===== config.mk =====
export PLATFORM = asap7
export DESIGN_NAME = mult_div_unit
export DESIGN_NICKNAME = d
export VERILOG_FILES = /design/src/rtl/mult_div_unit_pkg.sv /design/src/rtl/mult_div_unit_datapath.sv /design/src/rtl/mult_div_unit.sv
export SDC_FILE = /design/constraint.sdc
export NUM_CORES = 1
export LEC_CHECK = 0
export ABC_CLOCK_PERIOD_IN_PS = 1160
export BUFFER_PORTS_ARGS = -buffer_cell BUFx2_ASAP7_75t_R
export CAP_MARGIN = 10
export CORE_UTILIZATION = 45
export CORNER = BC
export CTS_BUF_LIST = BUFx4_ASAP7_75t_R
export DETAILED_ROUTE_END_ITERATION = 16
export GPL_TIMING_DRIVEN = 1
export PLACE_DENSITY_LB_ADDON = 0.05
export SYNTH_ARGS = -nofsm -noshare
export SYNTH_HDL_FRONTEND = slang
export SYNTH_HIERARCHICAL = 1
export SYNTH_MINIMUM_KEEP_SIZE = 0
export SYNTH_SLANG_ARGS = --single-unit

===== constraint.sdc =====
# times in ps, capacitances in fF
create_clock -name clk -period 1160 [get_ports clk]
set_clock_uncertainty 15 [all_clocks]
set_input_delay 232 -clock clk [delete_from_list [all_inputs] [get_ports clk]]
set_output_delay 232 -clock clk [all_outputs]
set_load 1 [all_outputs]

===== src/rtl/mult_div_unit_pkg.sv =====
// Shared RV32M types: multiply/divide opcodes, the unit's FSM states and a
// conditional two's-complement helper used for sign fix-up.
package rv32i_types;

    typedef enum logic [2:0] {
        mul    = 3'b000,
        mulh   = 3'b001,
        mulhsu = 3'b010,
        mulhu  = 3'b011,
        div    = 3'b100,
        divu   = 3'b101,
        rem    = 3'b110,
        remu   = 3'b111
    } mult_ops_t;

    typedef enum logic [1:0] {
        MD_IDLE = 2'd0,
        MD_CALC = 2'd1,
        MD_DONE = 2'd2
    } md_state_t;

    function automatic logic [31:0] neg_if(input logic neg, input logic [31:0] x);
        return neg ? (32'd0 - x) : x;
    endfunction

endpackage


===== src/rtl/mult_div_unit_datapath.sv =====
// Unsigned iterative core: one shift-add multiply step or one restoring
// divide step per cycle. The *_next outputs expose the result of the step.
module mult_div_datapath #(
    parameter int XLEN = 32
) (
    input  logic              clk,
    input  logic              rst,
    input  logic              load,
    input  logic              step,
    input  logic              clear,
    input  logic              is_div,
    input  logic [XLEN-1:0]   a_mag,
    input  logic [XLEN-1:0]   b_mag,
    output logic [2*XLEN-1:0] product_next,
    output logic [XLEN-1:0]   quotient_next,
    output logic [XLEN-1:0]   remainder_next
);

    logic [2*XLEN-1:0] acc_reg;
    logic [XLEN-1:0]   quo_reg;
    logic [XLEN-1:0]   rem_reg;
    logic [XLEN-1:0]   operand_reg;
    logic              is_div_reg;

    logic [XLEN:0]     mul_sum;
    logic [XLEN:0]     trial;

    // Multiplier sits in the low half of acc and shifts out as the product shifts in.
    always_comb begin
        mul_sum        = {1'b0, acc_reg[2*XLEN-1:XLEN]} + (acc_reg[0] ? {1'b0, operand_reg} : '0);
        product_next   = {mul_sum, acc_reg[XLEN-1:1]};
        trial          = {rem_reg, quo_reg[XLEN-1]} - {1'b0, operand_reg};
        quotient_next  = {quo_reg[XLEN-2:0], ~trial[XLEN]};
        remainder_next = trial[XLEN] ? {rem_reg[XLEN-2:0], quo_reg[XLEN-1]} : trial[XLEN-1:0];
    end

    always_ff @(posedge clk or negedge rst) begin
        if (!rst) begin
            acc_reg     <= '0;
            quo_reg     <= '0;
            rem_reg     <= '0;
            operand_reg <= '0;
            is_div_reg  <= 1'b0;
        end else if (clear) begin
            acc_reg     <= '0;
            quo_reg     <= '0;
            rem_reg     <= '0;
            operand_reg <= '0;
            is_div_reg  <= 1'b0;
        end else if (load) begin
            is_div_reg <= is_div;
            if (is_div) begin
                acc_reg     <= '0;
                quo_reg     <= a_mag;
                rem_reg     <= '0;
                operand_reg <= b_mag;
            end else begin
                acc_reg     <= {{XLEN{1'b0}}, b_mag};
                quo_reg     <= '0;
                rem_reg     <= '0;
                operand_reg <= a_mag;
            end
        end else if (step) begin
            if (is_div_reg) begin
                quo_reg <= quotient_next;
                rem_reg <= remainder_next;
            end else begin
                acc_reg <= product_next;
            end
        end
    end

endmodule


===== src/rtl/mult_div_unit.sv =====
// Iterative RV32M unit: accepts one op from the mul reservation station,
// iterates 32 steps (or short-circuits divide corner cases) and pulses the CDB.
module mult_div_unit
    import rv32i_types::*;
#(
    parameter int XLEN = 32,
    parameter int ITER = 32
) (
    input  logic            clk,
    input  logic            rst,
    input  logic            flush,
    input  logic            issue_valid,
    output logic            issue_ready,
    input  logic [2:0]      issue_multop,
    input  logic [XLEN-1:0] issue_rs1_data,
    input  logic [XLEN-1:0] issue_rs2_data,
    input  logic [4:0]      issue_rd_addr,
    input  logic [4:0]      issue_rob_idx,
    output logic            cdb_mul_valid,
    output logic [XLEN-1:0] cdb_mul_data,
    output logic [4:0]      cdb_mul_rd_addr,
    output logic [4:0]      cdb_mul_rob_idx
);

    localparam int CNT_W = $clog2(ITER);

    md_state_t        state_reg;
    logic [CNT_W-1:0] counter_reg;
    mult_ops_t        op_reg;
    logic [4:0]       rd_reg;
    logic [4:0]       rob_reg;
    logic             neg_q_reg;
    logic             neg_r_reg;
    logic             valid_reg;
    logic [XLEN-1:0]  data_reg;
    logic [4:0]       cdb_rd_reg;
    logic [4:0]       cdb_rob_reg;

    mult_ops_t        op_in;
    logic             signed_a;
    logic             signed_b;
    logic             sign_a;
    logic             sign_b;
    logic [XLEN-1:0]  a_mag;
    logic [XLEN-1:0]  b_mag;
    logic             div_zero;
    logic             div_ovf;
    logic             special;
    logic [XLEN-1:0]  special_result;
    logic             accept;
    logic             last_step;

    logic [2*XLEN-1:0] product_next;
    logic [2*XLEN-1:0] product_signed;
    logic [XLEN-1:0]   quotient_next;
    logic [XLEN-1:0]   remainder_next;
    logic [XLEN-1:0]   calc_result;

    assign op_in       = mult_ops_t'(issue_multop);
    assign issue_ready = (state_reg != MD_CALC);
    assign accept      = issue_valid & issue_ready & ~flush;
    assign last_step   = (state_reg == MD_CALC) && (counter_reg == CNT_W'(ITER - 1));

    // The datapath only sees magnitudes; signs are reapplied on the final step.
    always_comb begin
        signed_a = !(op_in inside {mulhu, divu, remu});
        signed_b = signed_a && (op_in != mulhsu);
        sign_a   = signed_a & issue_rs1_data[XLEN-1];
        sign_b   = signed_b & issue_rs2_data[XLEN-1];
        a_mag    = neg_if(sign_a, issue_rs1_data);
        b_mag    = neg_if(sign_b, issue_rs2_data);
        div_zero = op_in[2] && (issue_rs2_data == '0);
        div_ovf  = (op_in == div || op_in == rem)
                   && (issue_rs1_data == {1'b1, {(XLEN-1){1'b0}}})
                   && (issue_rs2_data == '1);
        special  = div_zero | div_ovf;
        if (div_zero) begin
            special_result = op_in[1] ? issue_rs1_data : '1;
        end else begin
            special_result = op_in[1] ? '0 : {1'b1, {(XLEN-1){1'b0}}};
        end
    end

    always_comb begin
        product_signed = neg_q_reg ? ('0 - product_next) : product_next;
        if (op_reg[2]) begin
            calc_result = op_reg[1] ? neg_if(neg_r_reg, remainder_next)
                                    : neg_if(neg_q_reg, quotient_next);
        end else if (op_reg == mul) begin
            calc_result = product_signed[XLEN-1:0];
        end else begin
            calc_result = product_signed[2*XLEN-1:XLEN];
        end
    end

    mult_div_datapath #(
        .XLEN(XLEN)
    ) u_datapath (
        .clk            (clk),
        .rst            (rst),
        .load           (accept & ~special),
        .step           ((state_reg == MD_CALC) & ~flush),
        .clear          (flush),
        .is_div         (op_in[2]),
        .a_mag          (a_mag),
        .b_mag          (b_mag),
        .product_next   (product_next),
        .quotient_next  (quotient_next),
        .remainder_next (remainder_next)
    );

    always_ff @(posedge clk or negedge rst) begin
        if (!rst) begin
            state_reg   <= MD_IDLE;
            counter_reg <= '0;
            op_reg      <= mul;
            rd_reg      <= '0;
            rob_reg     <= '0;
            neg_q_reg   <= 1'b0;
            neg_r_reg   <= 1'b0;
            valid_reg   <= 1'b0;
            data_reg    <= '0;
            cdb_rd_reg  <= '0;
            cdb_rob_reg <= '0;
        end else begin
            valid_reg <= 1'b0;
            if (flush) begin
                state_reg   <= MD_IDLE;
                counter_reg <= '0;
            end else if (state_reg == MD_CALC) begin
                counter_reg <= counter_reg + CNT_W'(1);
                if (last_step) begin
                    state_reg   <= MD_DONE;
                    valid_reg   <= 1'b1;
                    data_reg    <= calc_result;
                    cdb_rd_reg  <= rd_reg;
                    cdb_rob_reg <= rob_reg;
                end
            end else if (accept) begin
                op_reg      <= op_in;
                rd_reg      <= issue_rd_addr;
                rob_reg     <= issue_rob_idx;
                neg_q_reg   <= sign_a ^ sign_b;
                neg_r_reg   <= sign_a;
                counter_reg <= '0;
                if (special) begin
                    state_reg   <= MD_DONE;
                    valid_reg   <= 1'b1;
                    data_reg    <= special_result;
                    cdb_rd_reg  <= issue_rd_addr;
                    cdb_rob_reg <= issue_rob_idx;
                end else begin
                    state_reg <= MD_CALC;
                end
            end else begin
                state_reg <= MD_IDLE;
            end
        end
    end

    // A flush in the DONE cycle must suppress the broadcast already registered.
    assign cdb_mul_valid   = valid_reg & ~flush;
    assign cdb_mul_data    = data_reg;
    assign cdb_mul_rd_addr = cdb_rd_reg;
    assign cdb_mul_rob_idx = cdb_rob_reg;

endmodule


==> results.yml, run 1 <==
critical_path:
  startpoint_type: "input port"
  critPathCaptureType: "flip-flop"
  crit_path_max_incr_delay_ps: 100
  path_cells: "BUFx2, AND4x1, AND4x1, NAND2x1, OR3x1, AND3x1, INVx2, BUFx3, OA211x2"
  worstPathRequired_ps: 1205
  cp_slowest_cell: "INVx2"
  cp_common_cell: "AND4x1"
  criticalPathCategory: "in -> reg"
  path_max_fanout: 71
  cp.arrival_ps: 785
detailed_routing:
  drtIter0Drc: 935
  vias: 29931
  m2_length_um: 4386
  drc_errors: 0
  vias_per_cell: 8.924
  wl_um: 11450
  routedWlPerCell_um: 3.414
  detail-route-antenna-nets: 0
  wl_m3_um: 5644
  first_pass_iters: 4
  wl_m4_um: 1097
clocking:
  cts_resized: 0
  root_buffer: "BUFx4"
  ctsLongestPathBuffers: 3
  cts_setup_buffers: 0
  ctsHoldBuffers: 0
  clkSlewWorstSetupHoldPaths_ps: 14
  cts_tree: "built"
  clock_sinks: 226
  cts.htree.levels: 2
  clock_latency_ps: 78
  cts_made_buffers: 44
timing:
  final_hold_viol_count: 0
  fmax_mhz: 1352
  setup-tns-final_ps: 0
  setup_viol: 0
  period_share: 0.6378
  period_minus_slack_ps: 739.8
  whs_ps: 23.95
  rsz0062_at_grt: "no"
  slew_violations: 18
  tightest_slew_ps: 324.0
  slew_headroom: -0.01240
logic_synthesis:
  synth.avg_cell_area_um2: 0.1253
  ys.flop_type: "DFFASRHQNx1"
  synth_compound_area_frac: 0.2905
  synth_area_leaders: "DFFASRHQNx1 (24%), XNOR2x2 (9.7%), OA21x2 (4.9%)"
  yosys.area_share.xor_xnor: 0.1348
  synth-async-reset-ratio: 1.000
  synth_comb_area_leader: "compound AO/OA/AOI/OAI gates"
  seq_area_frac_synth: 0.2353
  synth_top_area_frac: 0.2353
  synthAdderAreaFrac: 0.01049
  synth_area_um2: 364.1
  yosysMostFrequentCell: "INVx1"
  ys_top_cells_by_count: "INVx1 (255), BUFx2 (226), DFFASRHQNx1 (226), XNOR2x2 (221), AO21x1 (196)"
  synthDistinctLibCells: 51
  synth_seq_cells: 226
  yosys_warnings: 33
  syn_inst: 2905
  synth_simple_gate_area_frac: 0.2450
  yosysTopAreaCell: "DFFASRHQNx1"
floorplanning:
  rows: 105
  core-area_um2: 805.3
  die_y_um: 30.44
  io_pins: 125
  start_util: 0.4521
  die_area_um2: 926.8
  die_w_um: 30.44
power:
  pwr-share-seq: 0.233
  p_sw_w: 0.0004014
  leakage_nw: 253.0
  pwr_density_cell_nw_per_um2: 2567
  switching_share: 0.4117
  clkPwrFrac: 0.251
  share_comb_of_total_power: 0.516
  irDropWorstVdd_v: 0.0007977
  intPower_w: 0.0005734
global_routing:
  grt_util_all_layers: 0.1426
  grt_pass1_wl_um: 16160
  overflow: 0
  grt_start_max_net_pins: 90
  grt_pass1_vias: 25118
layout:
  multiInputGateArea_um2: 247.9
  largest_reg_flops: 64
  syn2layout_area_growth_pct: 4.341
  fill_cells: 4377
  regArea_um2: 85.67
  antennaDiodeCount: 0
  drive_above_1_share: 0.3779
  fin_nets: 3148
placement:
  io_buffers: 124
  dp_hpwl_um: 8939
  place.gp.congestion: 0.6447
min_path:
  hold_path_class: "reg -> reg"
status:
  violations: "slew limit"
  outcome: "complete, but fails checks"
run:
  max_cap_viol_count: 0
path summary, 6_finish.rpt:
path / cells past startpoint / startpoint / slack [ps] / end
worst min-delay path: 1 / u_datapath/quo_reg[20] / 24 / u_datapath/quo_reg[20]
worst max-delay path: 9 / issue_multop[2] / 420 / u_datapath/operand_reg[28]
worst min register to register: 1 / u_datapath/quo_reg[20] / 24 / u_datapath/quo_reg[20]
max in group asynchronous: 3 / rst / 759 / u_datapath/operand_reg[30]
worst max register to register: 17 / u_datapath/operand_reg[5] / 468 / cdb_mul_data[26]
min in group asynchronous: 1 / rst / 139 / cdb_mul_rd_addr[3]
layout make-up:
| cell class | instances | area share |
|---|---|---|
| Sequential cell | 226 | 0.2255 |
| Clock inverter | 14 | 0.002264 |
| Timing Repair Buffer | 138 | 0.02813 |
| Tie cell | 226 | 0.02602 |
| Clock buffer | 58 | 0.01558 |
| Inverter | 257 | 0.02982 |
| Multi-Input combinational cell | 2172 | 0.6525 |
| Tap cell | 263 | 0.02019 |
kinds of logic (layout without fill, tap and decap cells):
group / count (synthesis) / count (layout)
AOI/OAI and AO/OA: 875 / 875
other: 2 / 226
xor gates and xnor gates: 305 / 305
adders and majority gates: 28 / 28
and+or+nand+nor: 964 / 964
buffers and inverters: 505 / 467
DFF: 226 / 226
power groups by stage:
stage	registers, W	logic [W]	clock network, W
detailed placement	0.000231	0.000495	0
finish	0.000227	0.000503	0.000245
CTS	0.000227	0.000496	0.000247
global placement	0.000231	0.000493	0
global route	0.000228	0.000517	0.000259
floorplan	0.000214	0.000440	0
stage by stage:
step	total power, W	worst slack (ps)	util	std cells	instance area [µm²]
final	0.0009751	420.2	0.4718	3354	379.9
after global routing	0.001004	423.2	0.4718	3354	379.9
after CTS	0.0009703	425.1	0.4711	3352	379.4
after detailed placement	0.0007265	348.8	0.4627	3280	372.6
after global placement	0.0007242	357.5	0.4627	3280	372.6
after floorplan	0.0006534	565.1	-	3129	373.9
cells in the final DEF (no fill, tap or decap), types with 14 or more instances in the layout:
cell type and instances:
OAI22x1 40, NOR2x1 110, AO31x2 15, OR4x1 99
AND4x1 27, AO222x2 34, OAI21x1 44, NAND2x1 154
BUFx4 58, BUFx2 123, DFFASRHQNx1 226, OA211x2 104
XNOR2x2 221, AND2x2 179, INVx2 15, XOR2x2 73
OA21x2 175, MAJx2 26, OR2x2 76, AOI21x1 72
AND3x1 87, TIEHIx1 226, OR5x1 35, AO21x1 196
AO22x1 68, AO32x1 21, OA31x2 20, AOI22x1 14
INVx1 253, AO221x1 35, OR3x1 166
critical path: cells and delay by family:
kind	cells	cell delay [ps]
buffers and inverters	3	228
and+or+nand+nor	5	189
AOI/OAI and AO/OA	1	45
metal layers:
| layer | up-vias | share of wire | track usage |
|---|---|---|---|
| M1 | 10384 | - | - |
| M2 | 17334 | 0.38 | 0.3414 |
| M3 | 2003 | 0.49 | 0.2916 |
| M4 | 204 | 0.096 | 0.03319 |
| M5 | 6 | 0.027 | 0.02709 |
| M6 | 0 | 0.00087 | 0 |
| M7 | - | 0 | 0 |
No activity file was read; power rests on OpenSTA's default activity.
==> inputs of run 2 (changes only) <==
--- a/config.mk
+++ b/config.mk
@@ -5,7 +5,7 @@
 export SDC_FILE = /design/constraint.sdc
 export NUM_CORES = 1
 export LEC_CHECK = 0
-export ABC_CLOCK_PERIOD_IN_PS = 1160
+export ABC_CLOCK_PERIOD_IN_PS = 743
 export BUFFER_PORTS_ARGS = -buffer_cell BUFx2_ASAP7_75t_R
 export CAP_MARGIN = 10
 export CORE_UTILIZATION = 45
==> constraint.sdc (replaced) <==
# times in ps, capacitances in fF
create_clock -name clk -period 743 [get_ports clk]
set_clock_uncertainty 15 [all_clocks]
set_input_delay 148.6 -clock clk [delete_from_list [all_inputs] [get_ports clk]]
set_output_delay 148.6 -clock clk [all_outputs]
set_load 1 [all_outputs]
==> results.yml, run 2 (synthesized netlist as in run 1, its figures left out) <==
status:
  outcome: "finished clean"
detailed_routing:
  drc_errors: 0
  wl_um: 11770
  first_pass_iters: 4
  vias: 29989
  routedWlPerCell_um: 3.488
  detail-route-antenna-nets: 0
  drtIter0Drc: 746
  vias_per_cell: 8.886
critical_path:
  path_max_fanout: 24
  cp_top_family: "compound AO/OA/AOI/OAI gates"
  path_cells: "XNOR2x1, AND2x2, AO32x1, AO221x1, AO221x1, OA31x2, NOR2x2, INVx4, AO21x1, OR5x1, OR4x1, OR4x1, NAND2x1, XOR2x2, AO221x1, AO21x1, AOI22x1"
  cp.arrival_ps: 674
  critPathBufInv: 1
  crit_path_max_incr_delay_ps: 79
  cp_slowest_cell: "DFFASRHQNx1"
  criticalPathCategory: "reg -> reg"
  regToRegStartpoint: "u_datapath/operand_reg[18]"
  worstPathRequired_ps: 789
  startpoint_type: "flip-flop"
  critPathCaptureType: "flip-flop"
  cp-startpoint: "u_datapath/operand_reg[18]"
  cp_common_cell: "AO221x1"
clocking:
  cts_resized: 0
  clock_latency_ps: 79
  ctsHoldBuffers: 0
  cts.htree.levels: 2
  clkSlewWorstSetupHoldPaths_ps: 13
  clock_sinks: 226
  cts_tree: "built"
  root_buffer: "BUFx4"
  cts_made_buffers: 46
  cts_setup_buffers: 0
  ctsLongestPathBuffers: 3
power:
  intPower_w: 0.0009226
  share_comb_of_total_power: 0.503
  leakage_nw: 254.6
  pwr_density_cell_nw_per_um2: 4107
  pwr-share-seq: 0.224
  switching_share: 0.4114
  p_sw_w: 0.0006450
  clkPwrFrac: 0.273
  irDropWorstVdd_v: 0.001317
placement:
  io_buffers: 124
  dp_hpwl_um: 9233
  place.gp.congestion: 0.6469
  dpl_worst_slack_ps: 129.1
global_routing:
  overflow: 0
  grt_pass1_wl_um: 16520
  grt_pass1_vias: 25497
  grt_util_all_layers: 0.1473
  grt_start_max_net_pins: 83
floorplanning:
  io_pins: 125
  core-area_um2: 805.3
  die_w_um: 30.44
  die_y_um: 30.44
  start_util: 0.4521
  rows: 105
  die_area_um2: 926.8
timing:
  finalWorstSetupSlack_ps: 115.5
  final_hold_viol_count: 0
  fmax_mhz: 1594
  setup-tns-final_ps: 0
  period_share: 0.8445
  setup_viol: 0
  slew_violations: 0
  rsz0062_at_grt: "no"
  tightest_slew_ps: 309.1
  slew_headroom: 0.03401
  period_minus_slack_ps: 627.5
  whs_ps: 23.49
layout:
  fin_nets: 3159
  final_common_cell: "INVx1"
  syn2layout_area_growth_pct: 4.858
  largest_reg_flops: 64
  final_cell_mix: "INVx1 (253), DFFASRHQNx1 (226), TIEHIx1 (226), XNOR2x2 (221), AO21x1 (196)"
  antennaDiodeCount: 0
  fill_cells: 4452
  drive_above_1_share: 0.3821
min_path:
  hold_path_class: "reg -> reg"
  worstHoldStart: "u_datapath/quo_reg[6]"
run:
  max_cap_viol_count: 0
==> run 2: changes by cell type in the layout (fill, tap and decap cells not counted) <==
cell | before | now
BUFx3 | 11 | 18
BUFx6f | 1 | 5
INVx3 | 1 | 2
BUFx4 | 58 | 68
INVx4 | 2 | 3
BUFx12 | 1 | 0
BUFx12f | 1 | 0
==> run 2: metrics by stage <==
| stage | cells | power, W | utilization | area (µm²) |
|---|---|---|---|---|
| final | 3375 | 0.001568 | 0.4741 | 381.8 |
| after global routing | 3375 | 0.001614 | 0.4741 | 381.8 |
| after CTS | 3375 | 0.001561 | 0.4741 | 381.8 |
| after detailed placement | 3291 | 0.001136 | 0.4642 | 373.8 |
| after global placement | 3291 | 0.001134 | 0.4642 | 373.8 |
| after floorplan | 3129 | 0.001020 | - | 373.9 |
==> run 2: power by group through the flow <==
stage	Sequential, W	Combinational [W]	Clock [W]
after floorplan	0.000333	0.000686	0
after global placement	0.000357	0.000777	0
after detailed placement	0.000357	0.000778	0
after CTS	0.000350	0.000780	0.000431
after global routing	0.000352	0.000810	0.000452
final	0.000351	0.000789	0.000428
==> run 2: final timing paths <==
path / end / slack, ps / cells after the start
hold reg to reg: u_datapath/quo_reg[6] / 23 / 1
max in group asynchronous: u_datapath/operand_reg[15] / 453 / 2
hold / removal: u_datapath/quo_reg[6] / 23 / 1
min in group asynchronous: rob_reg[1] / 53 / 1
setup reg to reg: cdb_mul_data[26] / 116 / 17
setup / recovery: cdb_mul_data[26] / 116 / 17
==> run 2: cell type report <==
type                            count  area (µm²)  share of cell area
Multi-Input combinational cell   2172       247.9              0.6493
Tie cell                          226       9.885             0.02589
Clock inverter                     16       1.021            0.002673
Tap cell                          263       7.669             0.02009
Timing Repair Buffer              147       11.39             0.02983
Sequential cell                   226       85.67              0.2244
Clock buffer                       68       6.940             0.01818
Inverter                          257       11.33             0.02967
==> run 2: routing by layer <==
layer | track usage | routed length (µm)
M2 | 0.3320 | 4300
M3 | 0.3055 | 5855
M4 | 0.04807 | 1270
M5 | 0.03067 | 345
M6 | 0 | 0
M7 | 0 | 0
==> inputs of run 3 (changes only) <==
--- a/config.mk
+++ b/config.mk
@@ -5,7 +5,8 @@
 export SDC_FILE = /design/constraint.sdc
 export NUM_CORES = 1
 export LEC_CHECK = 0
-export ABC_CLOCK_PERIOD_IN_PS = 743
+export ABC_AREA = 1
+export ABC_CLOCK_PERIOD_IN_PS = 640
 export BUFFER_PORTS_ARGS = -buffer_cell BUFx2_ASAP7_75t_R
 export CAP_MARGIN = 10
 export CORE_UTILIZATION = 45
==> constraint.sdc (replaced) <==
# times in ps, capacitances in fF
create_clock -name clk -period 640 [get_ports clk]
set_clock_uncertainty 15 [all_clocks]
set_input_delay 128 -clock clk [delete_from_list [all_inputs] [get_ports clk]]
set_output_delay 128 -clock clk [all_outputs]
set_load 1 [all_outputs]
==> results.yml, run 3 <==
status:
  outcome: "finished clean"
clocking:
  clock_sinks: 226
  ctsHoldBuffers: 0
  clock_latency_ps: 78
  root_buffer: "BUFx4"
  cts_made_buffers: 44
  cts_resized: 0
  clkSlewWorstSetupHoldPaths_ps: 13
  ctsLongestPathBuffers: 3
  cts_tree: "built"
  cts.htree.levels: 2
  cts_setup_buffers: 0
logic_synthesis:
  synth_area_um2: 404.7
  synth_seq_cells: 226
  yosysTopAreaCell: "DFFASRHQNx1"
  yosysMostFrequentCell: "INVx1"
  synth_simple_gate_area_frac: 0.3009
  synth-async-reset-ratio: 1.000
  synth_top_area_frac: 0.2117
  synthAdderAreaFrac: 0.001009
  synth_area_leaders: "DFFASRHQNx1 (21%), NOR2x1 (11%), NAND2x1 (11%)"
  seq_area_frac_synth: 0.2117
  synth_comb_area_leader: "simple AND/OR/NAND/NOR gates"
  yosys.area_share.xor_xnor: 0.08680
  ys.flop_type: "DFFASRHQNx1"
  ys_top_cells_by_count: "INVx1 (530), NOR2x1 (528), NAND2x1 (502), AOI21x1 (363), OAI21x1 (291)"
  synth.avg_cell_area_um2: 0.1122
  syn_inst: 3608
  yosys_warnings: 33
  synth_compound_area_frac: 0.2990
  synthDistinctLibCells: 40
critical_path:
  cp.arrival_ps: 602
  cp_top_family: "simple AND/OR/NAND/NOR gates"
  path_cells: "INVx1, NAND2x1, INVx1, FAx1, OAI21x1, AOI21x1, NAND2x1, AOI21x1, OAI21x1, AOI21x1, INVx4, NAND2x2, AO21x1, NOR2x1, NAND2x1, OAI21x1, NAND2x1, NOR2x1, AOI21x1, OAI21x1, NAND2x1, AOI21x1, AOI21x1, AOI21x1"
  cp_slowest_cell: "DFFASRHQNx1"
  regToRegStartpoint: "u_datapath/operand_reg[0]"
  critPathCaptureType: "flip-flop"
  startpoint_type: "flip-flop"
  criticalPathCategory: "reg -> reg"
  rrSetupSlack_ps: 92
  cp_common_cell: "AOI21x1"
  path_max_fanout: 22
  worstPathRequired_ps: 694
  crit_path_max_incr_delay_ps: 51
  critPathBufInv: 3
  worst_r2r_endpoint: "cdb_mul_data[20]"
  reg2regPathDepth: 24
detailed_routing:
  drc_errors: 0
  first_pass_iters: 4
  wl_um: 12300
  routedWlPerCell_um: 2.985
  vias_per_cell: 7.683
  detail-route-antenna-nets: 0
  drtIter0Drc: 485
  vias: 31671
floorplanning:
  core-area_um2: 888.5
  die_area_um2: 1023
  start_util: 0.4554
  die_y_um: 31.99
  die_w_um: 31.99
  io_pins: 125
  rows: 110
min_path:
  worstHoldStart: "cdb_mul_rob_idx[0]"
  hold_path_class: "reg -> reg"
  whs_path_depth: 1
  min_to: "cdb_mul_rob_idx[0]"
global_routing:
  grt_start_max_net_pins: 106
  overflow: 0
  grt_util_all_layers: 0.1406
  grt_pass1_wl_um: 17450
  grt_pass1_vias: 27246
layout:
  fin_nets: 3897
  stdcell_area_um2: 425.4
  drive_above_1_share: 0.1773
  syn2layout_area_growth_pct: 5.135
  final_cell_mix: "INVx1 (529), NOR2x1 (528), NAND2x1 (502), AOI21x1 (363), OAI21x1 (291)"
  largest_reg_flops: 64
  final_common_cell: "INVx1"
  antennaDiodeCount: 0
timing:
  rsz0062_at_grt: "no"
  setup-tns-final_ps: 0
  tightest_slew_ps: 315.7
  final_hold_viol_count: 0
  period_share: 0.8569
  period_minus_slack_ps: 548.4
  slew_headroom: 0.01330
  setup_viol: 0
  slew_violations: 0
  fmax_mhz: 1823
power:
  pwr-share-seq: 0.168
  irDropWorstVdd_v: 0.001627
  clkPwrFrac: 0.215
  switching_share: 0.5080
  p_sw_w: 0.001118
  share_comb_of_total_power: 0.616
  leakage_nw: 251.3
  intPower_w: 0.001082
  pwr_density_cell_nw_per_um2: 5171
placement:
  dpl_cell_area_um2: 418.0
  io_buffers: 124
  place.gp.congestion: 0.6255
  dp_hpwl_um: 9963
run:
  max_cap_viol_count: 0
==> run 3: changes by cell type after synthesis, sizes merged, moves of 87 or more <==
cell	previous run	this run
OAI21	44	291
NAND2	154	509
INV	257	535
AOI21	72	363
NOR2	111	537
XOR2	73	165
XNOR2	232	54
OR3	166	11
OR4	99	12
OA211	104	1
OA21	175	68
==> run 3: logic make-up (layout without fill, tap and decap cells) <==
family                     after synthesis  count (layout)
AOI/OAI and AO/OA                     1069            1069
other                                    2             226
DFF                                    226             226
and+or+nand+nor                       1331            1331
buffers and inverters                  759             773
xor gates and xnor gates               219             219
adders and majority gates                2               2
==> run 3: per-stage QoR <==
stage	setup WS, ps	std cells	hold WS (ps)	util	power [W]
after floorplan	147.4	3832	21.87	-	0.001526
after global placement	100.1	4044	23.07	0.4705	0.001723
after detailed placement	96.36	4044	23.26	0.4705	0.001722
after CTS	91.78	4122	23.49	0.4788	0.002194
after global routing	66.96	4122	24.84	0.4788	0.002277
final	91.60	4122	23.18	0.4788	0.002200
==> run 3: metal layers <==
layer  global-route usage  wire length, µm  vias up
M1                      -                -    11783
M2                 0.3286             4735    18010
M3                 0.2959             6194     1696
M4                0.03746             1148      182
M5                0.01875              223        0
M6                      0                0        0
M7                      0                0        -
==> run 3: area by class of cell <==
| cell class | instances | area, µm² |
|---|---|---|
| Sequential cell | 226 | 85.67 |
| Tie cell | 226 | 9.885 |
| Clock inverter | 14 | 0.8748 |
| Inverter | 535 | 23.52 |
| Multi-Input combinational cell | 2621 | 278.3 |
| Fill cell | 5245 | 463.1 |
| Clock buffer | 64 | 6.532 |
| Tap cell | 276 | 8.048 |
| Timing Repair Buffer | 160 | 12.64 |
==> run 3: how the worst max path moves through the flow <==
stage          depth (start not counted)                      start  slack, ps                      to
2_1_floorplan                         25  u_datapath/operand_reg[0]        147        cdb_mul_data[28]
3_3_place_gp                          15          issue_rs1_data[1]        100  u_datapath/acc_reg[49]
3_5_place_dp                          24  u_datapath/operand_reg[0]         96        cdb_mul_data[28]
4_1_cts                               24  u_datapath/operand_reg[0]         92        cdb_mul_data[28]
5_1_grt                               24  u_datapath/operand_reg[0]         67        cdb_mul_data[28]
6_report                              24  u_datapath/operand_reg[0]         92        cdb_mul_data[20]
==> run 3: power groups by stage <==
stage               Clock (W)  Sequential (W)  Combinational (W)
floorplan                   0        0.000365            0.00116
global placement            0        0.000378            0.00134
detailed placement          0        0.000378            0.00134
CTS                  0.000477        0.000371            0.00135
global route         0.000499        0.000372            0.00141
finish               0.000473        0.000371            0.00136
==> run 3: worst register-to-register path, delay by kind of cell (launching register included) <==
| family | cells | stage delay (ps) |
|---|---|---|
| AOI/OAI and AO/OA | 12 | 193 |
| and+or+nand+nor | 8 | 190 |
| buffers and inverters | 3 | 53 |
| DFF | 1 | 51 |
| adders and majority gates | 1 | 39 |
